The PDK used here is ASAP7 with modified .lib files: the timing, capacitance and power values were changed, while the .lef, .gds and wire RC files are unchanged. All results below are for the modified .lib, and differ from what the original PDK gives.

### src/rtl/mips_ctrl_pkg.sv
// ============================================================================
//  Module      : mips_ctrl_pkg
//  Description : Shared encodings, the pipelined control-word type and the
//                bubble constant for the hazard/control pipeline.
//  Revision    : 1.0 - initial release
// ============================================================================
`default_nettype none

package mips_ctrl_pkg;

    // ALU operation encodings driven by the ID decoder
    localparam logic [2:0] c_ALUOP_ADD   = 3'b000;
    localparam logic [2:0] c_ALUOP_SUB   = 3'b001;
    localparam logic [2:0] c_ALUOP_OR    = 3'b010;
    localparam logic [2:0] c_ALUOP_AND   = 3'b011;
    localparam logic [2:0] c_ALUOP_RTYPE = 3'b100;

    // Load width / sign-extension modes
    localparam logic [1:0] c_LDM_WORD    = 2'b00;
    localparam logic [1:0] c_LDM_HALF_S  = 2'b01;
    localparam logic [1:0] c_LDM_HALF_U  = 2'b10;

    // Primary opcodes of the instructions this pipeline distinguishes
    localparam logic [5:0] c_OP_RTYPE    = 6'h00;
    localparam logic [5:0] c_OP_BEQ      = 6'h04;
    localparam logic [5:0] c_OP_ADDI     = 6'h08;
    localparam logic [5:0] c_OP_LW       = 6'h23;
    localparam logic [5:0] c_OP_SW       = 6'h2B;

    // Control word carried down the pipe. RegDst is consumed in ID (it picks
    // the destination register) so it is not part of the stored word.
    typedef struct packed {
        logic       RegWrite;
        logic       MemToReg;
        logic       MemWrite;
        logic       MemRead;
        logic       Branch;
        logic [1:0] load_mode;
        logic       ALUSrc;
        logic [2:0] ALUOp;
    } ctrl_word_t;

    localparam ctrl_word_t CTRL_BUBBLE = '0;

    // R-type (RegDst), BEQ (Branch) and SW (MemWrite) read rt as a source
    function automatic logic uses_rt(input logic reg_dst,
                                     input logic branch,
                                     input logic mem_write);
        return reg_dst | branch | mem_write;
    endfunction

endpackage

`default_nettype wire

### src/rtl/ctrl_stage_reg.sv
// ============================================================================
//  Module      : ctrl_stage_reg
//  Description : One pipeline control register (control word + destination
//                register) with async reset and a synchronous bubble load.
//  Revision    : 1.0 - initial release
// ============================================================================
`default_nettype none

module ctrl_stage_reg
    import mips_ctrl_pkg::*;
#(
    parameter int REG_AW = 5
) (
    input  logic              clk,
    input  logic              rst,
    input  logic              bubble,
    input  ctrl_word_t        ctrl_d,
    input  logic [REG_AW-1:0] dest_d,
    output ctrl_word_t        ctrl_q,
    output logic [REG_AW-1:0] dest_q
);

    // Advance one stage per clock; a bubble request replaces the incoming word
    always_ff @(posedge clk or posedge rst) begin
        if (rst) begin
            ctrl_q <= CTRL_BUBBLE;
            dest_q <= '0;
        end else if (bubble) begin
            ctrl_q <= CTRL_BUBBLE;
            dest_q <= '0;
        end else begin
            ctrl_q <= ctrl_d;
            dest_q <= dest_d;
        end
    end

endmodule

`default_nettype wire

### src/rtl/ctrl_pipe_hazard_unit.sv
// ============================================================================
//  Module      : ctrl_pipe_hazard_unit
//  Description : Carries decoder controls through EX/MEM/WB, stalls one cycle
//                on load-use hazards and flushes younger instructions when a
//                branch resolves taken in MEM.
//                Optional macro CTRL_PERF_CNT_EN adds stall/flush counters.
//  Revision    : 1.0 - initial release
// ============================================================================
`default_nettype none

module ctrl_pipe_hazard_unit
    import mips_ctrl_pkg::*;
#(
    parameter int REG_AW   = 5,
    parameter int STALL_CW = 32
) (
    input  logic              clk,
    input  logic              rst,
    input  logic              id_valid,
    input  logic [REG_AW-1:0] id_rs,
    input  logic [REG_AW-1:0] id_rt,
    input  logic [REG_AW-1:0] id_rd,
    input  logic              RegDst,
    input  logic              RegWrite,
    input  logic              ALUSrc,
    input  logic              MemWrite,
    input  logic              MemRead,
    input  logic              MemToReg,
    input  logic              Branch,
    input  logic [2:0]        ALUOp,
    input  logic [1:0]        load_mode,
    input  logic              branch_taken,
    output logic              pc_write,
    output logic              ifid_write,
    output logic              ifid_flush,
    output logic              ex_ALUSrc,
    output logic [2:0]        ex_ALUOp,
    output logic [REG_AW-1:0] ex_dest,
    output logic              mem_MemWrite,
    output logic              mem_MemRead,
    output logic              mem_Branch,
    output logic [1:0]        mem_load_mode,
    output logic              wb_RegWrite,
    output logic              wb_MemToReg,
    output logic [REG_AW-1:0] wb_dest
`ifdef CTRL_PERF_CNT_EN
    ,
    output logic [STALL_CW-1:0] stall_cnt,
    output logic [STALL_CW-1:0] flush_cnt
`endif
);

    ctrl_word_t        w_id_ctrl;
    logic [REG_AW-1:0] w_id_dest;
    ctrl_word_t        w_ex_ctrl;
    ctrl_word_t        w_mem_ctrl;
    ctrl_word_t        w_wb_ctrl;
    logic [REG_AW-1:0] w_mem_dest;
    logic [REG_AW-1:0] r_ex_rt;
    logic              w_load_use;
    logic              w_flush;
    logic              w_stall;

    // Pack decoder controls; an invalid ID slot becomes an all-zero bubble
    always_comb begin
        w_id_ctrl = CTRL_BUBBLE;
        w_id_dest = '0;
        if (id_valid) begin
            w_id_ctrl.RegWrite  = RegWrite;
            w_id_ctrl.MemToReg  = MemToReg;
            w_id_ctrl.MemWrite  = MemWrite;
            w_id_ctrl.MemRead   = MemRead;
            w_id_ctrl.Branch    = Branch;
            w_id_ctrl.load_mode = load_mode;
            w_id_ctrl.ALUSrc    = ALUSrc;
            w_id_ctrl.ALUOp     = ALUOp;
            w_id_dest           = RegDst ? id_rd : id_rt;
        end
    end

    // Load-use detection and branch flush; a flush overrides a stall because
    // the stalled instruction is being discarded anyway
    always_comb begin
        w_load_use = w_ex_ctrl.MemRead && (r_ex_rt != '0) &&
                     ((r_ex_rt == id_rs) ||
                      ((r_ex_rt == id_rt) && uses_rt(RegDst, Branch, MemWrite)));
        w_flush    = w_mem_ctrl.Branch & branch_taken;
        w_stall    = w_load_use & ~w_flush;
        pc_write   = ~w_stall;
        ifid_write = ~w_stall;
        ifid_flush = w_flush;
    end

    // rt of the instruction in EX; only meaningful while that instruction is a
    // load, and a bubble clears MemRead so a stale value is harmless
    always_ff @(posedge clk or posedge rst) begin
        if (rst) begin
            r_ex_rt <= '0;
        end else begin
            r_ex_rt <= id_rt;
        end
    end

    ctrl_stage_reg #(.REG_AW(REG_AW)) u_id_ex (
        .clk    (clk),
        .rst    (rst),
        .bubble (w_stall | w_flush),
        .ctrl_d (w_id_ctrl),
        .dest_d (w_id_dest),
        .ctrl_q (w_ex_ctrl),
        .dest_q (ex_dest)
    );

    ctrl_stage_reg #(.REG_AW(REG_AW)) u_ex_mem (
        .clk    (clk),
        .rst    (rst),
        .bubble (w_flush),
        .ctrl_d (w_ex_ctrl),
        .dest_d (ex_dest),
        .ctrl_q (w_mem_ctrl),
        .dest_q (w_mem_dest)
    );

    // The resolving branch itself always retires into WB
    ctrl_stage_reg #(.REG_AW(REG_AW)) u_mem_wb (
        .clk    (clk),
        .rst    (rst),
        .bubble (1'b0),
        .ctrl_d (w_mem_ctrl),
        .dest_d (w_mem_dest),
        .ctrl_q (w_wb_ctrl),
        .dest_q (wb_dest)
    );

    assign ex_ALUSrc     = w_ex_ctrl.ALUSrc;
    assign ex_ALUOp      = w_ex_ctrl.ALUOp;
    assign mem_MemWrite  = w_mem_ctrl.MemWrite;
    assign mem_MemRead   = w_mem_ctrl.MemRead;
    assign mem_Branch    = w_mem_ctrl.Branch;
    assign mem_load_mode = w_mem_ctrl.load_mode;
    assign wb_RegWrite   = w_wb_ctrl.RegWrite;
    assign wb_MemToReg   = w_wb_ctrl.MemToReg;

`ifdef CTRL_PERF_CNT_EN
    // Free-running wrap-around event counters
    always_ff @(posedge clk or posedge rst) begin
        if (rst) begin
            stall_cnt <= '0;
            flush_cnt <= '0;
        end else begin
            if (w_stall) begin
                stall_cnt <= stall_cnt + 1'b1;
            end
            if (w_flush) begin
                flush_cnt <= flush_cnt + 1'b1;
            end
        end
    end
`endif

endmodule

`default_nettype wire
### config.mk
export PLATFORM = asap7
export DESIGN_NAME = ctrl_pipe_hazard_unit
export DESIGN_NICKNAME = d
export VERILOG_FILES = /design/src/rtl/mips_ctrl_pkg.sv /design/src/rtl/ctrl_stage_reg.sv /design/src/rtl/ctrl_pipe_hazard_unit.sv
export SDC_FILE = /design/constraint.sdc
export NUM_CORES = 1
export LEC_CHECK = 0
export ABC_AREA = 1
export BC_NLDM_LIB_FILES = /design/modified/asap7sc7p5t_AO_RVT_FF_nldm_211120.lib /design/modified/asap7sc7p5t_INVBUF_RVT_FF_nldm_220122.lib /design/modified/asap7sc7p5t_OA_RVT_FF_nldm_211120.lib /design/modified/asap7sc7p5t_SIMPLE_RVT_FF_nldm_211120.lib /design/modified/asap7sc7p5t_SEQ_RVT_FF_nldm_220123.lib
export BUFFER_PORTS_ARGS = -buffer_cell BUFx2_ASAP7_75t_R
export CELL_PAD_IN_SITES_DETAIL_PLACEMENT = 0
export CELL_PAD_IN_SITES_GLOBAL_PLACEMENT = 1
export CORE_MARGIN = 1
export CORE_UTILIZATION = 45
export CORNER = BC
export DETAILED_ROUTE_END_ITERATION = 6
export GPL_ROUTABILITY_DRIVEN = 0
export PLACE_DENSITY = 0.85
export REMOVE_ABC_BUFFERS = 1
export SYNTH_ARGS = -nofsm -noshare
export SYNTH_HDL_FRONTEND = slang
export SYNTH_HIERARCHICAL = 1
export SYNTH_MINIMUM_KEEP_SIZE = 0
export SYNTH_SLANG_ARGS = --single-unit
### constraint.sdc
# times in ps, capacitances in fF
create_clock -name clk -period 400 [get_ports clk]
set_input_delay 40 -clock clk [delete_from_list [all_inputs] [get_ports clk]]
set_output_delay 40 -clock clk [all_outputs]
set_load 1 [all_outputs]
### asap7_excerpts/config.mk
# Some lines of asap7/config.mk
# A value set with ?= is a default, which the design's own settings replace.
export DONT_USE_CELLS          = *x1p*_ASAP7* *xp*_ASAP7*
export DONT_USE_CELLS          += SDF* ICG*
export PLACE_DENSITY ?= 0.60
export MIN_ROUTING_LAYER       ?= M2
export MIN_CLK_ROUTING_LAYER   ?= M4
export MAX_ROUTING_LAYER       ?= M7
### asap7_excerpts/tech.lef
# Some lines of asap7/lef/asap7_tech_1x_201209.lef
LAYER M1
  TYPE ROUTING ;
  DIRECTION VERTICAL ;
  PITCH 0.036 ;
  WIDTH 0.018 ;
END M1
LAYER M2
  TYPE ROUTING ;
  DIRECTION HORIZONTAL ;
  WIDTH 0.018 ;
  PITCH 0.045 0.036 ;
END M2
LAYER M3
  TYPE ROUTING ;
  DIRECTION VERTICAL ;
  PITCH 0.036 ;
  WIDTH 0.018 ;
END M3
LAYER M4
  TYPE ROUTING ;
  DIRECTION HORIZONTAL ;
  PITCH 0.048 ;
  WIDTH 0.024 ;
END M4
LAYER M5
  TYPE ROUTING ;
  DIRECTION VERTICAL ;
  PITCH 0.048 ;
  WIDTH 0.024 ;
END M5
LAYER M6
  TYPE ROUTING ;
  DIRECTION HORIZONTAL ;
  PITCH 0.064 ;
  WIDTH 0.032 ;
END M6
LAYER M7
  TYPE ROUTING ;
  DIRECTION VERTICAL ;
  PITCH 0.064 ;
  WIDTH 0.032 ;
  TYPE ROUTING ;
  DIRECTION VERTICAL ;
END M7
# Some lines of asap7/lef/asap7sc7p5t_28_R_1x_220121a.lef
SITE asap7sc7p5t
  CLASS CORE ;
  SIZE 0.054 BY 0.270 ;
END asap7sc7p5t
### asap7_excerpts/setRC.tcl
# Some lines of asap7/setRC.tcl
# kohm/um and fF/um, for estimates until the routed wires are extracted.
set_layer_rc -layer M2 -resistance 4.62311E-02 -capacitance 1.84542E-01
set_layer_rc -layer M3 -resistance 3.63251E-02 -capacitance 1.53955E-01
set_layer_rc -layer M4 -resistance 2.03083E-02 -capacitance 1.89434E-01
set_layer_rc -layer M5 -resistance 1.93005E-02 -capacitance 1.71593E-01
set_layer_rc -layer M6 -resistance 1.18619E-02 -capacitance 1.76146E-01
set_layer_rc -layer M7 -resistance 1.25311E-02 -capacitance 1.47030E-01
set_wire_rc -signal -resistance 3.23151E-02 -capacitance 1.73323E-01
set_wire_rc -clock -resistance 5.13971E-02 -capacitance 1.44549E-01
### asap7_excerpts/modified/cells.lib
/* modified .lib (not the original values) */
/* Excerpt of the modified library that the flow read. Cells: for some kinds of gate, the type with
   the most instances after synthesis of run 1. Some cells of the worst setup path after synthesis
   of run 1 are included. Delay tables are given for some arcs of that path, cut to the rows and
   columns near its slews and loads. The other tables are samples, cut to their first index points.
   All files have the units and conditions of the first. Other cells, attributes and tables are
   omitted. */
/* /design/modified/asap7sc7p5t_AO_RVT_FF_nldm_211120.lib (modified) */
library (asap7sc7p5t_AO_RVT_FF_nldm_211120) {
  delay_model : table_lookup;
  capacitive_load_unit (1,ff);
  leakage_power_unit : "1pW";
  time_unit : "1ps";
  voltage_unit : "1V";
  nom_voltage : 0.77;
  lu_table_template (delay_template_7x7_x1) {
    variable_1 : input_net_transition;
    variable_2 : total_output_net_capacitance;
  }
  cell (AO21x1_ASAP7_75t_R) {
    area : 0.08748;
    leakage_power () {
      value : 71.3531;
    }
    pin (Y) {
      direction : output;
      function : "(A1 * A2) + (B)";
      timing () {
        related_pin : "A1";
        timing_sense : positive_unate;
        timing_type : combinational;
        cell_rise (delay_template_7x7_x1) {
          index_1 ("5, 10, 20");
          index_2 ("0.72, 1.44, 2.88");
          values ( \
            "8.61385, 10.2029, 13.0492", \
            "9.22719, 10.8188, 13.6613", \
            "10.2427, 11.8635, 14.7362" \
          );
        }
      }
    }
    pin (A1) {
      direction : input;
      capacitance : 0.675809;
    }
    pin (A2) {
      direction : input;
      capacitance : 0.691249;
    }
    pin (B) {
      direction : input;
      capacitance : 0.691565;
    }
  }
}
/* /design/modified/asap7sc7p5t_INVBUF_RVT_FF_nldm_220122.lib (modified) */
library (asap7sc7p5t_INVBUF_RVT_FF_nldm_211120) {
  lu_table_template (delay_template_7x7_x1) {
    variable_1 : input_net_transition;
    variable_2 : total_output_net_capacitance;
  }
  power_lut_template (power_template_7x7_x1) {
    variable_1 : input_transition_time;
    variable_2 : total_output_net_capacitance;
  }
  cell (BUFx12f_ASAP7_75t_R) {
    area : 0.26244;
    leakage_power () {
      value : 349.646;
    }
    pin (Y) {
      direction : output;
      function : "A";
    }
    pin (A) {
      direction : input;
      capacitance : 2.80989;
    }
  }
  cell (BUFx2_ASAP7_75t_R) {
    area : 0.0729;
    pin (Y) {
      direction : output;
      function : "A";
      timing () {
        related_pin : "A";
        timing_sense : positive_unate;
        timing_type : combinational;
        cell_rise (delay_template_7x7_x1) {
          index_1 ("10, 20, 40");
          index_2 ("1.44, 2.88");
          values ( \
            "9.05625, 10.5096", \
            "10.7779, 12.2221", \
            "13.1152, 14.6059" \
          );
        }
      }
    }
    pin (A) {
      direction : input;
      capacitance : 0.623205;
    }
  }
  cell (INVx1_ASAP7_75t_R) {
    area : 0.04374;
    leakage_power () {
      value : 36.5301;
    }
    pin (Y) {
      direction : output;
      function : "!A";
      timing () {
        related_pin : "A";
        timing_sense : negative_unate;
        timing_type : combinational;
        cell_rise (delay_template_7x7_x1) {
          index_1 ("5, 10");
          index_2 ("0.72, 1.44");
          values ( \
            "2.98587, 4.12121", \
            "3.83558, 5.088" \
          );
        }
      }
      internal_power () {
        related_pin : "A";
        rise_power (power_template_7x7_x1) {
          index_1 ("5, 10, 20");
          index_2 ("0.72, 1.44");
          values ( \
            "0.10928, 0.112548", \
            "0.105218, 0.107185", \
            "0.106637, 0.107405" \
          );
        }
      }
    }
    pin (A) {
      direction : input;
      capacitance : 0.55381;
    }
  }
}
/* /design/modified/asap7sc7p5t_OA_RVT_FF_nldm_211120.lib (modified) */
library (asap7sc7p5t_OA_RVT_FF_nldm_211120) {
  lu_table_template (delay_template_7x7_x1) {
    variable_1 : input_net_transition;
    variable_2 : total_output_net_capacitance;
  }
  cell (OA21x2_ASAP7_75t_R) {
    area : 0.10206;
    leakage_power () {
      value : 94.7144;
    }
    pin (Y) {
      direction : output;
      function : "(A1 * B) + (A2 * B)";
    }
    pin (A1) {
      direction : input;
      capacitance : 0.494686;
    }
    pin (A2) {
      direction : input;
      capacitance : 0.518792;
    }
    pin (B) {
      direction : input;
      capacitance : 0.509057;
    }
  }
  cell (OAI21x1_ASAP7_75t_R) {
    area : 0.11664;
    pin (Y) {
      direction : output;
      function : "(!A1 * !A2) + (!B)";
      timing () {
        related_pin : "A1";
        timing_sense : negative_unate;
        timing_type : combinational;
        cell_rise (delay_template_7x7_x1) {
          index_1 ("10, 20, 40");
          index_2 ("0.72, 1.44, 2.88, 5.76");
          values ( \
            "7.48621, 9.03263, 12.0816, 18.0813", \
            "9.54636, 11.4591, 14.7251, 20.7738", \
            "12.3477, 14.8357, 19.0276, 26.1014" \
          );
        }
      }
    }
    pin (A1) {
      direction : input;
      capacitance : 0.991368;
    }
    pin (A2) {
      direction : input;
      capacitance : 0.863136;
    }
    pin (B) {
      direction : input;
      capacitance : 1.10311;
    }
  }
}
/* /design/modified/asap7sc7p5t_SIMPLE_RVT_FF_nldm_211120.lib (modified) */
library (asap7sc7p5t_SIMPLE_RVT_FF_nldm_250407) {
  lu_table_template (delay_template_7x7) {
    variable_1 : input_net_transition;
    variable_2 : total_output_net_capacitance;
  }
  power_lut_template (power_template_7x7) {
    variable_1 : input_transition_time;
    variable_2 : total_output_net_capacitance;
  }
  cell (AND2x2_ASAP7_75t_R) {
    area : 0.08748;
    cell_leakage_power : 55.7476;
    leakage_power () {
      value : 55.7476;
    }
    pin (Y) {
      direction : output;
      function : "(A * B)";
      timing () {
        related_pin : "A";
        timing_sense : positive_unate;
        timing_type : combinational;
        cell_rise (delay_template_7x7) {
          index_1 ("5, 10, 20");
          index_2 ("1.44, 2.88");
          values ( \
            "10.2619, 12.019", \
            "10.9468, 12.7023", \
            "12.1692, 13.934" \
          );
        }
      }
    }
    pin (A) {
      direction : input;
      capacitance : 0.616424;
    }
    pin (B) {
      direction : input;
      capacitance : 0.628942;
    }
  }
  cell (NAND2x1_ASAP7_75t_R) {
    area : 0.08748;
    cell_leakage_power : 60.6089;
    leakage_power () {
      value : 60.6089;
    }
    pin (Y) {
      direction : output;
      function : "(!A) + (!B)";
      timing () {
        related_pin : "B";
        timing_sense : negative_unate;
        timing_type : combinational;
        cell_rise (delay_template_7x7) {
          index_1 ("5, 10");
          index_2 ("0.72, 1.44");
          values ( \
            "4.67221, 6.23407", \
            "5.8529, 7.43729" \
          );
        }
      }
    }
    pin (A) {
      direction : input;
      capacitance : 1.29478;
    }
    pin (B) {
      direction : input;
      capacitance : 1.29666;
    }
  }
  cell (NOR2x1_ASAP7_75t_R) {
    area : 0.08748;
    pin (Y) {
      direction : output;
      function : "(!A * !B)";
      timing () {
        related_pin : "A";
        timing_sense : negative_unate;
        timing_type : combinational;
        cell_rise (delay_template_7x7) {
          index_1 ("20, 40");
          index_2 ("1.44, 2.88");
          values ( \
            "7.70387, 10.3754", \
            "9.4169, 12.6131" \
          );
        }
      }
    }
    pin (A) {
      direction : input;
      capacitance : 0.958707;
    }
    pin (B) {
      direction : input;
      capacitance : 0.971687;
    }
  }
  cell (NOR2x2_ASAP7_75t_R) {
    area : 0.1458;
    cell_leakage_power : 54.1315;
    leakage_power () {
      value : 54.1315;
    }
    pin (Y) {
      direction : output;
      function : "(!A * !B)";
      timing () {
        related_pin : "A";
        timing_sense : negative_unate;
        timing_type : combinational;
        cell_fall (delay_template_7x7) {
          index_1 ("10, 20");
          index_2 ("1.44, 2.88, 5.76");
          values ( \
            "5.40586, 6.56928, 8.79814", \
            "6.85798, 8.3328, 10.8083" \
          );
        }
      }
      internal_power () {
        related_pin : "B";
        rise_power (power_template_7x7) {
          index_1 ("5, 10, 20");
          index_2 ("1.44, 2.88");
          values ( \
            "0.964697, 0.986099", \
            "0.940729, 0.96122", \
            "0.937506, 0.944205" \
          );
        }
      }
    }
    pin (A) {
      direction : input;
      capacitance : 1.85531;
    }
    pin (B) {
      direction : input;
      capacitance : 1.95939;
    }
  }
  cell (NOR3x1_ASAP7_75t_R) {
    area : 0.16038;
    pin (Y) {
      direction : output;
      function : "(!A * !B * !C)";
      timing () {
        related_pin : "B";
        timing_sense : negative_unate;
        timing_type : combinational;
        cell_fall (delay_template_7x7) {
          index_1 ("5, 10");
          index_2 ("0.72, 1.44, 2.88");
          values ( \
            "5.38008, 6.53133, 8.75482", \
            "6.30461, 7.46874, 9.71686" \
          );
        }
      }
    }
    pin (A) {
      direction : input;
      capacitance : 1.263;
    }
    pin (B) {
      direction : input;
      capacitance : 1.22891;
    }
    pin (C) {
      direction : input;
      capacitance : 1.19434;
    }
  }
  cell (TIEHIx1_ASAP7_75t_R) {
    area : 0.04374;
    cell_leakage_power : 0.873494;
    leakage_power () {
      value : 0.873494;
    }
    pin (H) {
      direction : output;
      function : "1";
    }
  }
  cell (XNOR2x1_ASAP7_75t_R) {
    area : 0.17496;
    cell_leakage_power : 131.245;
    leakage_power () {
      value : 131.245;
    }
    pin (Y) {
      direction : output;
      function : "(A * B) + (!A * !B)";
      timing () {
        related_pin : "A";
        timing_sense : non_unate;
        timing_type : combinational;
        cell_rise (delay_template_7x7) {
          index_1 ("5, 10, 20");
          index_2 ("0.72, 1.44");
          values ( \
            "6.22726, 7.8912", \
            "7.5445, 9.17708", \
            "9.62438, 11.6483" \
          );
        }
      }
    }
    pin (A) {
      direction : input;
      capacitance : 1.89978;
    }
    pin (B) {
      direction : input;
      capacitance : 1.92014;
    }
  }
}
/* /design/modified/asap7sc7p5t_SEQ_RVT_FF_nldm_220123.lib (modified) */
library (asap7sc7p5t_SEQ_RVT_FF_nldm_220123) {
  lu_table_template (delay_template_7x7) {
    variable_1 : input_net_transition;
    variable_2 : total_output_net_capacitance;
  }
  power_lut_template (passive_power_template_7x1) {
    variable_1 : input_transition_time;
  }
  cell (DFFASRHQNx1_ASAP7_75t_R) {
    area : 0.37908;
    leakage_power () {
      value : 123.936;
    }
    pin (QN) {
      direction : output;
      function : "IQN";
      timing () {
        related_pin : "CLK";
        timing_sense : non_unate;
        timing_type : rising_edge;
        cell_fall (delay_template_7x7) {
          index_1 ("5, 10");
          index_2 ("2.88, 5.76");
          values ( \
            "49.562, 59.7733", \
            "51.1922, 61.4004" \
          );
        }
      }
    }
    pin (CLK) {
      direction : input;
      capacitance : 0.503152;
      internal_power () {
        when : "(!D * !RESETN * !SETN * !QN)";
        rise_power (passive_power_template_7x1) {
          index_1 ("5, 10, 20");
          values ( \
            "0.24084, 0.237355, 0.23398" \
          );
        }
      }
    }
    pin (D) {
      direction : input;
      capacitance : 0.623429;
    }
    pin (RESETN) {
      direction : input;
      capacitance : 0.802909;
    }
    pin (SETN) {
      direction : input;
      capacitance : 1.16446;
    }
    ff (IQN,IQNN) {
      clear : "!SETN";
      clocked_on : "CLK";
      next_state : "!D";
      preset : "!RESETN";
    }
  }
}
The following results are with the modified .lib, not the original.
Word-level counts from Yosys, hierarchy flattened:

Index checks and enable logic that the tools add are counted.

* divide/modulo/power cells: 0
* bitwise gates (word level): 7
* add/subtract/negate cells: 0
* equal/unequal tests: 2
* reduce and logical (&&, ||, !) cells: 5
* multiply operators: 0
* shift operators: 0
* multiplexer cells: 7
* magnitude comparators: 0

Operator list (number)
* 11-bit 2-to-1 mux: 3
* 5-bit 2-to-1 mux: 4
* 5-bit equality test: 2
* 5-bit nonzero test: 1
* 1-bit logical AND: 3
* 1-bit OR: 3
* 1-bit AND: 2
* 1-bit inverter: 2
* 1-bit logical OR: 1

* bits in latches: 0
* memories: 0
* bits in writable memories: 0
* bits in registers: 40
* memory bits (read-only): 0
* word-level logic and storage cells: 41

Depth between registers and ports, before layout:

Gate-level depths: netlist of run 1.

* word-level depth: 8
* depth in mapped cells: 11

By module:

Netlist of run 1, hierarchy kept.

Modules (own cells, without submodules)
* ctrl_stage_reg: cells each 68, area an instance 9.944 um2, times used 3
* ctrl_pipe_hazard_unit: cells each 93, area an instance 10.177 um2, times used 1

Worst setup path before layout of run 1:

OpenSTA, ideal clock, no wires.

* path kind: register -> output
* from: register r_ex_rt[2]
* to: output pc_write
* required time: 360.0 ps
* cell stages (with the launch flop): 7
* path slack: 257.1 ps
* data arrival time: 102.9 ps
* path buffers: 1
* path through: DFFASRHQNx1 > NOR2x1 > NOR2x2 > NAND2x1 > NOR3x1 > OAI21x1 > BUFx2

* longest elaborated chain between the ends: 6

RTL lines
* from (decl): RTL line ctrl_pipe_hazard_unit.sv:59 `logic [REG_AW-1:0] r_ex_rt;`
* from (signal assigned): RTL line ctrl_pipe_hazard_unit.sv:100 `r_ex_rt <= id_rt;`
* 5-bit equality test: RTL line ctrl_pipe_hazard_unit.sv:86 `((r_ex_rt == id_rt) && uses_rt(RegDst, Branch, MemWrite)));`
* 1-bit logical AND: RTL line ctrl_pipe_hazard_unit.sv:86
* 1-bit logical OR: RTL line ctrl_pipe_hazard_unit.sv:85 `((r_ex_rt == id_rs) ||`
* 1-bit logical AND *: RTL line ctrl_pipe_hazard_unit.sv:84 `w_load_use = w_ex_ctrl.MemRead && (r_ex_rt != '0) &&`
* 1-bit AND *: RTL line ctrl_pipe_hazard_unit.sv:88 `w_stall = w_load_use & ~w_flush;`
* 1-bit inverter *
* to (decl): RTL line ctrl_pipe_hazard_unit.sv:33 `output logic pc_write,`

Mark *: on every way between the ends. The rest lies on a longest branch, timed or not.

Worst setup path in the final report of run 1:

* from: register r_ex_rt[2]
* to: register u_id_ex/ctrl_q[0] (netlist bit)

* longest elaborated chain between the ends: 7

RTL lines
* 5-bit equality test: RTL line ctrl_pipe_hazard_unit.sv:86
* 1-bit logical AND: RTL line ctrl_pipe_hazard_unit.sv:86
* 1-bit logical OR: RTL line ctrl_pipe_hazard_unit.sv:85
* 1-bit logical AND *: RTL line ctrl_pipe_hazard_unit.sv:84
* 1-bit AND *: RTL line ctrl_pipe_hazard_unit.sv:88
* 1-bit OR *: RTL line ctrl_pipe_hazard_unit.sv:107 `.bubble (w_stall | w_flush),`
* 11-bit 2-to-1 mux *: RTL line ctrl_stage_reg.sv:28 `end else if (bubble) begin`
* to (signal assigned): RTL line ctrl_stage_reg.sv:32 `ctrl_q <= ctrl_d;`
* to (decl): RTL line ctrl_stage_reg.sv:19 `output ctrl_word_t ctrl_q,`

Marked as above.

Use of the excerpt's cells after synthesis of run 1:

Instances and area
* INVx1: number 111, area 4.855 um2
* DFFASRHQNx1: number 53, area 20.091 um2
* NOR2x2: number 41, area 5.978 um2
* NOR2x1: number 38, area 3.324 um2
* AND2x2: number 12, area 1.050 um2
* OA21x2: number 10, area 1.021 um2
* TIEHIx1: number 4, area 0.175 um2
* BUFx12f: number 3, area 0.787 um2
* NOR3x1: number 2, area 0.321 um2
* OAI21x1: number 2, area 0.233 um2
* NAND2x1: number 2, area 0.175 um2
* BUFx2: number 2, area 0.146 um2
* XNOR2x1: number 1, area 0.175 um2
* AO21x1: number 1, area 0.087 um2
* other types (8): number 15, area 1.589 um2
* all cells: number 297, area 40.008 um2

Worst setup path after synthesis of run 1, arc by arc:

OpenSTA, ideal clock, no wires.

* path kind: register -> output
* clock arrival at the launching flip-flop: 0.0 ps

Arcs
* DFFASRHQNx1: pins CLK to QN, edge in and out rise to fall, slew at the input 0.0 ps, output load 4.67 fF, cell delay 54.3 ps, output arrival 54.3 ps
* NOR2x1: pins A to Y, edge in and out fall to rise, slew at the input 37.4 ps, output load 1.79 fF, cell delay 10.0 ps, output arrival 64.2 ps
* NOR2x2: pins A to Y, edge in and out rise to fall, slew at the input 11.7 ps, output load 1.30 fF, cell delay 5.5 ps, output arrival 69.8 ps
* NAND2x1: pins B to Y, edge in and out fall to rise, slew at the input 5.7 ps, output load 1.19 fF, cell delay 5.8 ps, output arrival 75.6 ps
* NOR3x1: pins B to Y, edge in and out rise to fall, slew at the input 9.2 ps, output load 1.94 fF, cell delay 8.1 ps, output arrival 83.7 ps
* OAI21x1: pins A1 to Y, edge in and out fall to rise, slew at the input 12.4 ps, output load 1.62 fF, cell delay 10.0 ps, output arrival 93.7 ps
* BUFx2: pins A to Y, edge in and out rise to rise, slew at the input 13.4 ps, output load 1.00 fF, cell delay 9.2 ps, output arrival 102.9 ps

* data arrival time: 102.9 ps
* required time: 360.0 ps
* path slack: 257.1 ps

The following results are with the modified .lib, not the original.
==> metrics.md, run 1 <==
| Metric | Value |
|---|---|
| Layout area overhead | 21.29% |
| Hold WC Path Type | in2async |
| Fillers | 423 |
| Reg2Reg Launch Point | r_ex_rt[2]$_DFF_PP0_ |
| Clock Path Buffers | 2 |
| Multi-input gate area | 11.49 sq um |
| Clock sink total | 40 |
| Peak supply drop | 1569 uV |
| CTS Hold Bufs | 0 |
| Postcts setup bufs | 0 |
| Status | finished, final reports clean |
| Synth Cell Area | 32.40 sq um |
| TritonCTS clock tree | built |
| Post-Route WL | 409 microns |
| Placement-stage cell area | 38.35 sq um |
| Period utilisation layout | 44.58% |
| Worst r2r path cells | 8 |
| Num rows | 31 |
| Fmax achieved | between 5000 and 6000 MHz |
| Layout Cells excl Fill | 397 |
| Post-CTS resize count | 0 |
| Crit path arrival time | 197 ps |
| Final-report setup violation count | 0 |
| Clk pin slew, worst setup/hold paths | 18 ps |
| Dpl cells | just under 400 |
| Die H | roughly 10 microns |
| Htree depth | 2 |
| Number of diodes | 0 |
| I/O pin cnt | 55 |
| Reg2Reg Capture Point | u_id_ex/ctrl_q[0]$_DFF_PP0_ |
| Max Slew Vio Count | 0 |
| Routed len/inst | 1.030 microns |
| Crit path capture type | flop |
| Startpoint type of the worst setup path | flop |
| Total global routing overflow | 0 |
| Vias per cell | 4.401 |
| Syn. warnings | 35 |
| Synth Area per Inst | 0.1322 sq um |
| Cells along the critical path | INVx4 -> NOR2x2 -> NOR2x2 -> NAND2x1 -> NOR3x1 -> NOR2x1 -> OAI21x1 -> NOR2x1 |
| First-pass GRT wire length | 722 microns |
| Port Buf Inserts | 54 |
| Slew HR | 58.89% |
| Fin area | approximately 39 sq um |
| Vias in the first global route | 1791 |
| Worst-Margin Slew | 131.6 ps |
| Most frequent cells in the layout | INVx1 (85), BUFx2 (59), DFFASRHQNx1 (40), TIEHIx1 (40), NOR2x2 (34) |
| Vias | ~1700 |
| Static leakage | 12.34 nW |
| CP bufs+invs | 1 |
| # nets final | 365 |
| Clock period minus worst slack | roughly 180 ps |
| Post-DP HPWL | 363.6 microns |
| Total CTS buffers | 5 |
| Die outline width | 10.48 microns |
| RSZ-0062 raised after global routing | no |
| Root Buffer | BUFx2 |
| Delay of the slowest cell on the worst path | 61 ps |
| DR pass1 iterations | 2 |
| Largest delay contributor family on the critical path | flip-flops |
| Aggregate global-route resource usage | 5.063% |
| Largest net degree at the start of global routing | 17 |
| Final-report hold violation count | 0 |
| Commonest non-fill, non-tap cell in the layout | INVx1 |
| Initial Util | roughly 46% |
| Slowest cell on crit path | DFFASRHQNx1 |
| Critical path class | reg2reg |
| DRC errors left | 0 |
| Core area | between 70 and 80 sq um |
| Setup TNS | 0 ps |
| Syn Inst Count | between 200 and 250 |
| 1st-iter DRT viols | 33 |
| Critical Path Source | r_ex_rt[2]$_DFF_PP0_ |
| Setup slack, reg-to-reg | 222 ps |
| MaxCap Viol Count | 0 |
| Max Fanout on Critical Path | 16 |
| Die footprint | about 110 sq um |
| Reg area | 15.16 sq um |
| Worst skew pair latency | 25 ps |
| PwrDens | 5787 mW/mm^2 |
| Layout Utilization | between 50 and 60% |
| Critical Path RT | 419 ps |
| Post-route clock skew | 2.177 ps |
| Share of layout cells above drive strength 1 | 38.21% |
| DRT antenna net count | 0 |
==> worst max path at each step <==
stage / cells after the start / slack (ps) / to
finish: 8 / 222 / u_id_ex/ctrl_q[0]$_DFF_PP0_
global placement: 7 / 228 / u_id_ex/ctrl_q[0]$_DFF_PP0_
floorplan: 7 / 237 / u_id_ex/ctrl_q[0]$_DFF_PP0_
detailed placement: 7 / 226 / u_id_ex/ctrl_q[2]$_DFF_PP0_
CTS: 7 / 224 / u_id_ex/ctrl_q[2]$_DFF_PP0_
global route: 7 / 216 / u_id_ex/ctrl_q[2]$_DFF_PP0_
==> flip-flops by register name, indices dropped and copies added (netlist names) <==
signal	count
u_id_ex/ctrl_q	11
u_ex_mem/ctrl_q	7
r_ex_rt	5
u_ex_mem/dest_q	5
u_id_ex/dest_q	5
u_mem_wb/dest_q	5
u_mem_wb/ctrl_q	2
==> where the power goes <==
part | total [mW] | internal [mW] | switching [mW]
logic | 0.0575 | 0.0203 | 0.0372
registers | 0.0859 | 0.0824 | 0.00358
clock network | 0.0840 | 0.0325 | 0.0515
==> cell type report <==
class	count	area share, %
timing repair buffer	54	10.02
tap	62	4.601
clock inverter	1	0.2968
clock buffer	7	2.115
tie	41	4.564
inverter	92	10.58
multi-input combinational	100	29.24
sequential	40	38.59
==> worst reg2reg max path, stage delays in order, from the launching register on <==
cell and delay [ps]:
DFFASRHQNx1 61, INVx4 7, NOR2x2 6, NOR2x2 4
NAND2x1 5, NOR3x1 8, NOR2x1 6, OAI21x1 55
NOR2x1 21
==> layer usage <==
metal / vias to the layer above / wire length (microns) / GRT usage [%]
M2: 863 / 143 / 9.925
M6: 0 / 0 / 0
M5: 0 / 20 / 2.371
M4: 28 / 37 / 2.608
M1: 781 / - / -
M7: - / 0 / 0
M3: 75 / 207 / 10.05
==> stage by stage <==
| step | worst slack, ps | hold WS [ps] | power, mW |
|---|---|---|---|
| 6_report | 221.7 | 7.350 | 0.2274 |
| 5_1_grt | 215.6 | 7.087 | 0.2369 |
| 4_1_cts | 223.6 | 7.235 | 0.2297 |
| 3_5_place_dp | 226.1 | 34.85 | 0.1462 |
| 3_3_place_gp | 228.3 | 34.37 | 0.1456 |
| 2_1_floorplan | 236.5 | 28.38 | 0.1314 |
Note: power is estimated with default switching activity, not from simulation.
==> run 2: changes to the inputs <==
--- a/config.mk
+++ b/config.mk
@@ -5,7 +5,7 @@
 export SDC_FILE = /design/constraint.sdc
 export NUM_CORES = 1
 export LEC_CHECK = 0
-export ABC_AREA = 1
+export ABC_AREA = 0
 export BC_NLDM_LIB_FILES = /design/modified/asap7sc7p5t_AO_RVT_FF_nldm_211120.lib /design/modified/asap7sc7p5t_INVBUF_RVT_FF_nldm_220122.lib /design/modified/asap7sc7p5t_OA_RVT_FF_nldm_211120.lib /design/modified/asap7sc7p5t_SIMPLE_RVT_FF_nldm_211120.lib /design/modified/asap7sc7p5t_SEQ_RVT_FF_nldm_220123.lib
 export BUFFER_PORTS_ARGS = -buffer_cell BUFx2_ASAP7_75t_R
 export CELL_PAD_IN_SITES_DETAIL_PLACEMENT = 0
@@ -15,7 +15,7 @@
 export CORNER = BC
 export DETAILED_ROUTE_END_ITERATION = 6
 export GPL_ROUTABILITY_DRIVEN = 0
-export PLACE_DENSITY = 0.85
+export PLACE_DENSITY = 0.84
 export REMOVE_ABC_BUFFERS = 1
 export SYNTH_ARGS = -nofsm -noshare
 export SYNTH_HDL_FRONTEND = slang
==> constraint.sdc (replaced) <==
# times in ps, capacitances in fF
create_clock -name clk -period 180 [get_ports clk]
set_input_delay 18 -clock clk [delete_from_list [all_inputs] [get_ports clk]]
set_output_delay 18 -clock clk [all_outputs]
set_load 1 [all_outputs]
The following results are with the modified .lib, not the original.
==> run 2 against run 1 <==
Against the previous run: synthesized area fell by 14%; sequential share of layout area rose by 3.3 points; first-iteration DRC count fell by 79%; clock skew fell by 0.10 ps; sequential power rose by 120%; setup slack got worse by 220 ps; worst hold slack got worse by 6.0 ps; non-clock buffer count rose by 18; largest power group unchanged; highest routed layer unchanged.
==> metrics.md, run 2 <==
| Metric | Value |
|---|---|
| Post-DP HPWL | 313.5 microns |
| Aggregate global-route resource usage | roughly 5.4% |
| Clock sink total | 40 |
| Core area | 59.19 sq um |
| DR pass1 iterations | 2 |
| Critical path class | reg2out |
| Root Buffer | BUFx2 |
| Clock period minus worst slack | 174.5 ps |
| I/O pin cnt | 55 |
| Post-Route WL | 379 microns |
| Total CTS buffers | 5 |
| Clock Path Buffers | 2 |
| Top Registers | u_id_ex/ctrl_q: 11 flops, u_ex_mem/ctrl_q: 7 flops |
| PwrDens | 13180 mW/mm^2 |
| First-pass GRT wire length | 673 microns |
| Critical Path RT | 162 ps |
| Vias per cell | 4.545 |
| Layout area overhead | 29.86% |
| TritonCTS clock tree | built |
| Total Power | roughly 0.48 mW |
| Startpoint type of the worst setup path | flop |
| Vias in the first global route | 1621 |
| Initial Util | 47.09% |
| Largest delay contributor family on the critical path | flip-flops |
| Hold WC Path Type | in2async |
| Slowest cell on crit path | DFFASRHQNx1 |
| Commonest non-fill, non-tap cell in the layout | BUFx2 |
| Synth Cell Area | 27.88 sq um |
| Crit path arrival time | 157 ps |
| Final-report setup violation count | 0 |
| Wl on M2 | 120 microns |
| Post-route clock skew | 2.072 ps |
| Share of layout cells above drive strength 1 | 50.52% |
| Max Slew Vio Count | 0 |
| Syn. warnings | 35 |
| Largest net degree at the start of global routing | 17 |
| Port Buf Inserts | 54 |
| DRT antenna net count | 0 |
| Delay of the slowest cell on the worst path | 59 ps |
| Postcts setup bufs | 0 |
| Fmax achieved | between 5000 and 6000 MHz |
| Cells along the critical path | XOR2x1 -> AND5x2 -> AOI21x1 -> OR4x1 -> BUFx2 |
| Wire length on M3 | 190 microns |
| Peak supply drop | 3013 uV |
| Htree depth | 2 |
| Routed len/inst | 1.105 microns |
| Max Fanout on Critical Path | 3 |
| Period utilisation layout | 96.96% |
| MaxCap Viol Count | 0 |
| Die H | 9.870 microns |
| Setup Slack @ Placement | between 20 and 25 ps |
| Vias | 1559 |
| Post-CTS resize count | 0 |
| 1st-iter DRT viols | 7 |
| Setup TNS | 0 ps |
| Reg with most FFs | u_id_ex/ctrl_q |
| Worst-Margin Slew | 54.63 ps |
| Num rows | 28 |
| RSZ-0062 raised after global routing | no |
| Most frequent cells in the layout | BUFx2 (77), INVx1 (42), DFFASRHQNx1 (40), TIEHIx1 (40), AND2x2 (37) |
| Setup slack, reg-to-reg | 19 ps |
| Setup ws final | 5.467 ps |
| Largest register FFs | 11 |
| Top routing layer in use | M5 |
| Slew HR | 82.93% |
| DRC errors left | 0 |
| Final-report hold violation count | 0 |
| # nets final | 317 |
| Clk pin slew, worst setup/hold paths | 16 ps |
| Worst skew pair latency | between 20 and 25 ps |
| Syn Inst Count | 176 |
| CP bufs+invs | 1 |
| Routed wl M4 | ~36 microns |
| Static leakage | 13.37 nW |
| Synth Area per Inst | 0.1584 sq um |
| Die footprint | slightly below 100 sq um |
| CTS Hold Bufs | 12 |
| Status | finished, final reports clean |
| Number of diodes | 0 |
| Total global routing overflow | 0 |
| Die outline width | 9.870 microns |
| Crit path capture type | primary output |
[run 2: layout make-up]
cell class / count / area (sq um)
Clock buffer: 7 / 0.7144
Clock inverter: 1 / 0.08748
Fill cell: 332 / 22.99
Inverter: 45 / 2.100
Multi-Input combinational cell: 81 / 9.462
Sequential cell: 40 / 15.16
Tap cell: 56 / 1.633
Tie cell: 41 / 1.793
Timing Repair Buffer: 72 / 5.249
[run 2: path summary, 6_finish.rpt]
path / start / to / depth (start not counted)
worst min-delay path: rst / u_ex_mem/ctrl_q[7]$_DFF_PP0_ / 3
min in group clk: load_mode[0] / u_id_ex/ctrl_q[4]$_DFF_PP0_ / 3
worst min register to register: u_id_ex/ctrl_q[4]$_DFF_PP0_ / u_ex_mem/ctrl_q[4]$_DFF_PP0_ / 2
worst max register to register: r_ex_rt[1]$_DFF_PP0_ / u_id_ex/dest_q[3]$_DFF_PP0_ / 6
max in group asynchronous: rst / u_id_ex/ctrl_q[2]$_DFF_PP0_ / 3
worst max-delay path: r_ex_rt[0]$_DFF_PP0_ / pc_write / 5
[run 2: layer usage]
layer | vias up | GRT usage, %
M1 | 662 | -
M4 | 29 | 3.183
M5 | 0 | 3.790
M2 | 802 | 9.264
M3 | 66 | 10.77
M7 | - | 0
M6 | 0 | 0
[run 2: power breakdown]
group	internal, mW	switching [mW]
Combinational	0.0649	0.0605
Sequential	0.181	0.00768
Clock	0.0557	0.108
Total	0.301	0.176
[run 2: worst min-delay path, stage by stage]
cell   delay (ps)
BUFx2           7
BUFx2           9
INVx1          16
[run 2: metrics by stage]
stage               cell area (sq um)  util, %  hold WS (ps)  instances
floorplan                       28.52        -         6.381        207
global placement                34.09    57.59         17.07        317
detailed placement              34.09    57.59         16.92        317
CTS                             35.76    60.42        0.6499        337
global route                    36.20    61.16       0.08674        343
finish                          36.20    61.16         1.362        343
==> run 3: changes to the inputs <==
--- a/config.mk
+++ b/config.mk
@@ -7,7 +7,7 @@
 export LEC_CHECK = 0
 export ABC_AREA = 0
 export BC_NLDM_LIB_FILES = /design/modified/asap7sc7p5t_AO_RVT_FF_nldm_211120.lib /design/modified/asap7sc7p5t_INVBUF_RVT_FF_nldm_220122.lib /design/modified/asap7sc7p5t_OA_RVT_FF_nldm_211120.lib /design/modified/asap7sc7p5t_SIMPLE_RVT_FF_nldm_211120.lib /design/modified/asap7sc7p5t_SEQ_RVT_FF_nldm_220123.lib
-export BUFFER_PORTS_ARGS = -buffer_cell BUFx2_ASAP7_75t_R
+export BUFFER_PORTS_ARGS = -buffer_cell BUFx3_ASAP7_75t_R
 export CELL_PAD_IN_SITES_DETAIL_PLACEMENT = 0
 export CELL_PAD_IN_SITES_GLOBAL_PLACEMENT = 1
 export CORE_MARGIN = 1
@@ -16,7 +16,6 @@
 export DETAILED_ROUTE_END_ITERATION = 6
 export GPL_ROUTABILITY_DRIVEN = 0
 export PLACE_DENSITY = 0.84
-export REMOVE_ABC_BUFFERS = 1
 export SYNTH_ARGS = -nofsm -noshare
 export SYNTH_HDL_FRONTEND = slang
 export SYNTH_HIERARCHICAL = 1
The following results are with the modified .lib, not the original.
==> run 3 against run 2 <==
Against the previous run: register-to-register slack about the same; worst hold slack improved by 0.44 ps; flip-flop and latch count unchanged; power decreased by 0.99%; routed wire length fell by 2.1%; critical path depth unchanged; combinational power increased by 4%.
==> metrics.md, run 3 (synthesis gave the netlist of run 2 again) <==
| Metric | Value |
|---|---|
| Final-report setup violation count | 0 |
| Share of layout cells above drive strength 1 | 49.29% |
| Clock Path Buffers | 2 |
| # nets final | 312 |
| Largest register FFs | 11 |
| Most frequent cells in the layout | BUFx3 (54), INVx1 (43), DFFASRHQNx1 (40), TIEHIx1 (40), AND2x2 (37) |
| Sw frac | between 30 and 40% |
| Port Buf Inserts | 54 |
| Max Slew Vio Count | 0 |
| Core area | between 50 and 60 sq um |
| Total CTS buffers | 5 |
| Internal Pwr Total | between 0.2 and 0.3 mW |
| Clock sink total | 40 |
| Total global routing overflow | 0 |
| Clock group share of total power | 32.6% |
| Delay of the slowest cell on the worst path | 59 ps |
| Initial Util | 47.09% |
| Clk pin slew, worst setup/hold paths | approximately 16 ps |
| Status | finished, final reports clean |
| 1st-iter DRT viols | 22 |
| DRC errors left | 0 |
| Hold WC Path Type | in2reg |
| Logic pwr share | 27.5% |
| Layout area overhead | 31.12% |
| Multi-input gate area | 9.462 sq um |
| Crit path arrival time | 157 ps |
| Critical path class | reg2out |
| Max Fanout on Critical Path | 3 |
| Post-Route WL | 371 microns |
| Post-DP HPWL | around 310 microns |
| Startpoint type of the worst setup path | flop |
| RSZ-0062 raised after global routing | no |
| Vias | 1535 |
| Largest delay contributor family on the critical path | flip-flops |
| Clock period minus worst slack | 174.7 ps |
| Final-report hold violation count | 0 |
| Setup TNS | 0 ps |
| Cells along the critical path | XOR2x1 -> AND5x2 -> AOI21x1 -> OR4x1 -> BUFx3 |
| Die H | slightly below 10 microns |
| I/O pin cnt | between 50 and 60 |
| Crit path capture type | primary output |
| Aggregate global-route resource usage | 5.124% |
| P_sw | 0.1731 mW |
| Worst skew pair latency | ~24 ps |
| Number of diodes | 0 |
| Fmax achieved | 5724 MHz |
| Reg with most FFs | u_id_ex/ctrl_q |
| Vias per cell | about 4.5 |
| Die footprint | 97.42 sq um |
| Reg area | 15.16 sq um |
| Static leakage | ~14 nW |
| Layout Utilization | between 60% and 70% |
| Slowest cell on crit path | DFFASRHQNx1 |
| Die outline width | 9.870 microns |
| Htree depth | 2 |
| First-pass GRT wire length | 633 microns |
| Vias in the first global route | 1557 |
| Peak supply drop | 3233 uV |
| Post-route clock skew | 2.125 ps |
| Top Registers | u_id_ex/ctrl_q: 11 flops, u_ex_mem/ctrl_q: 7 flops |
| Worst-Margin Slew | 56.45 ps |
| Largest net degree at the start of global routing | 17 |
| DR pass1 iterations | 4 |
| Critical Path RT | 162 ps |
| PwrDens | approximately 13000 mW/mm^2 |
| Commonest non-fill, non-tap cell in the layout | BUFx3 |
| CP bufs+invs | 1 |
| Total Power | around 0.47 mW |
| Reg power frac | 39.9% |
| Routed len/inst | 1.098 microns |
| TritonCTS clock tree | built |
| DRT antenna net count | 0 |
| Slew HR | between 80% and 90% |
| Num rows | 28 |
| MaxCap Viol Count | 0 |
| Period utilisation layout | a little over nine tenths |
| Fillers | 331 |
| Root Buffer | BUFx2 |
## run 3: cell count changes in the layout (fill, tap and decap cells not counted), sizes merged
cell | previous run | this run
BUF | 79 | 73
INV | 46 | 47
## run 3: final timing paths
kind,start,end,slack (ps),cells after the start
setup / recovery,r_ex_rt[0]$_DFF_PP0_,pc_write,5,5
hold / removal,ALUOp[2],u_id_ex/ctrl_q[2]$_DFF_PP0_,2,3
setup reg to reg,r_ex_rt[1]$_DFF_PP0_,u_id_ex/ctrl_q[1]$_DFF_PP0_,19,6
hold reg to reg,u_id_ex/ctrl_q[6]$_DFF_PP0_,u_ex_mem/ctrl_q[6]$_DFF_PP0_,35,2
max in group asynchronous,rst,u_id_ex/ctrl_q[2]$_DFF_PP0_,154,4
min in group asynchronous,rst,u_ex_mem/dest_q[2]$_DFF_PP0_,8,4
## run 3: area by class of cell
class                   count  area share (%)
well taps                  56           4.467
repair buffers             67           15.52
flip-flops and latches     40           41.48
multi-input cells          81           25.89
clock inverters             2          0.3590
inverters                  45           5.744
clock buffers               6           1.635
tie cells                  41           4.906
## run 3: tightest hold or removal path, delay by kind of cell
family | cells | cell delay (ps)
simple gates | 2 | 16
buf+inv | 1 | 6
## run 3: layer usage
metal  global-route usage (%)  routed length, microns  vias to the layer above  share of wire [%]
M3                      10.55                     190                       78                 51
M4                      3.018                      43                       35                 12
M6                          0                       0                        0                  0
M5                      3.402                      27                        0                7.3
M7                          0                       0                        -                  0
M1                          -                       -                      654                  -
M2                      8.327                     109                      768                 29
## run 3: power by group through the flow
stage	Clock [mW]	Combinational, mW	Sequential (mW)
final	0.154	0.130	0.188
after floorplan	0	0.0963	0.192
after CTS	0.158	0.130	0.189
after global placement	0	0.125	0.193
after detailed placement	0	0.126	0.193
after global routing	0.168	0.137	0.189
## run 3: repair_timing
action | in CTS | in global routing
endpoints found under the hold margin | 45 | 1
setup buffers | 0 | 0
gates resized for setup | 0 | 0
hold buffers | 12 | 1
## run 3: stage by stage
| stage | cells | cell area [sq um] | setup slack, ps | hold WS, ps |
|---|---|---|---|---|
| 2_1_floorplan | 212 | 29.45 | 24.51 | 6.381 |
| 3_3_place_gp | 317 | 34.88 | 24.55 | 15.63 |
| 3_5_place_dp | 317 | 34.88 | 22.91 | 15.64 |
| 4_1_cts | 337 | 36.48 | 4.191 | 0.1714 |
| 5_1_grt | 338 | 36.55 | 0.7452 | 0.1447 |
| 6_report | 338 | 36.55 | 5.291 | 1.800 |
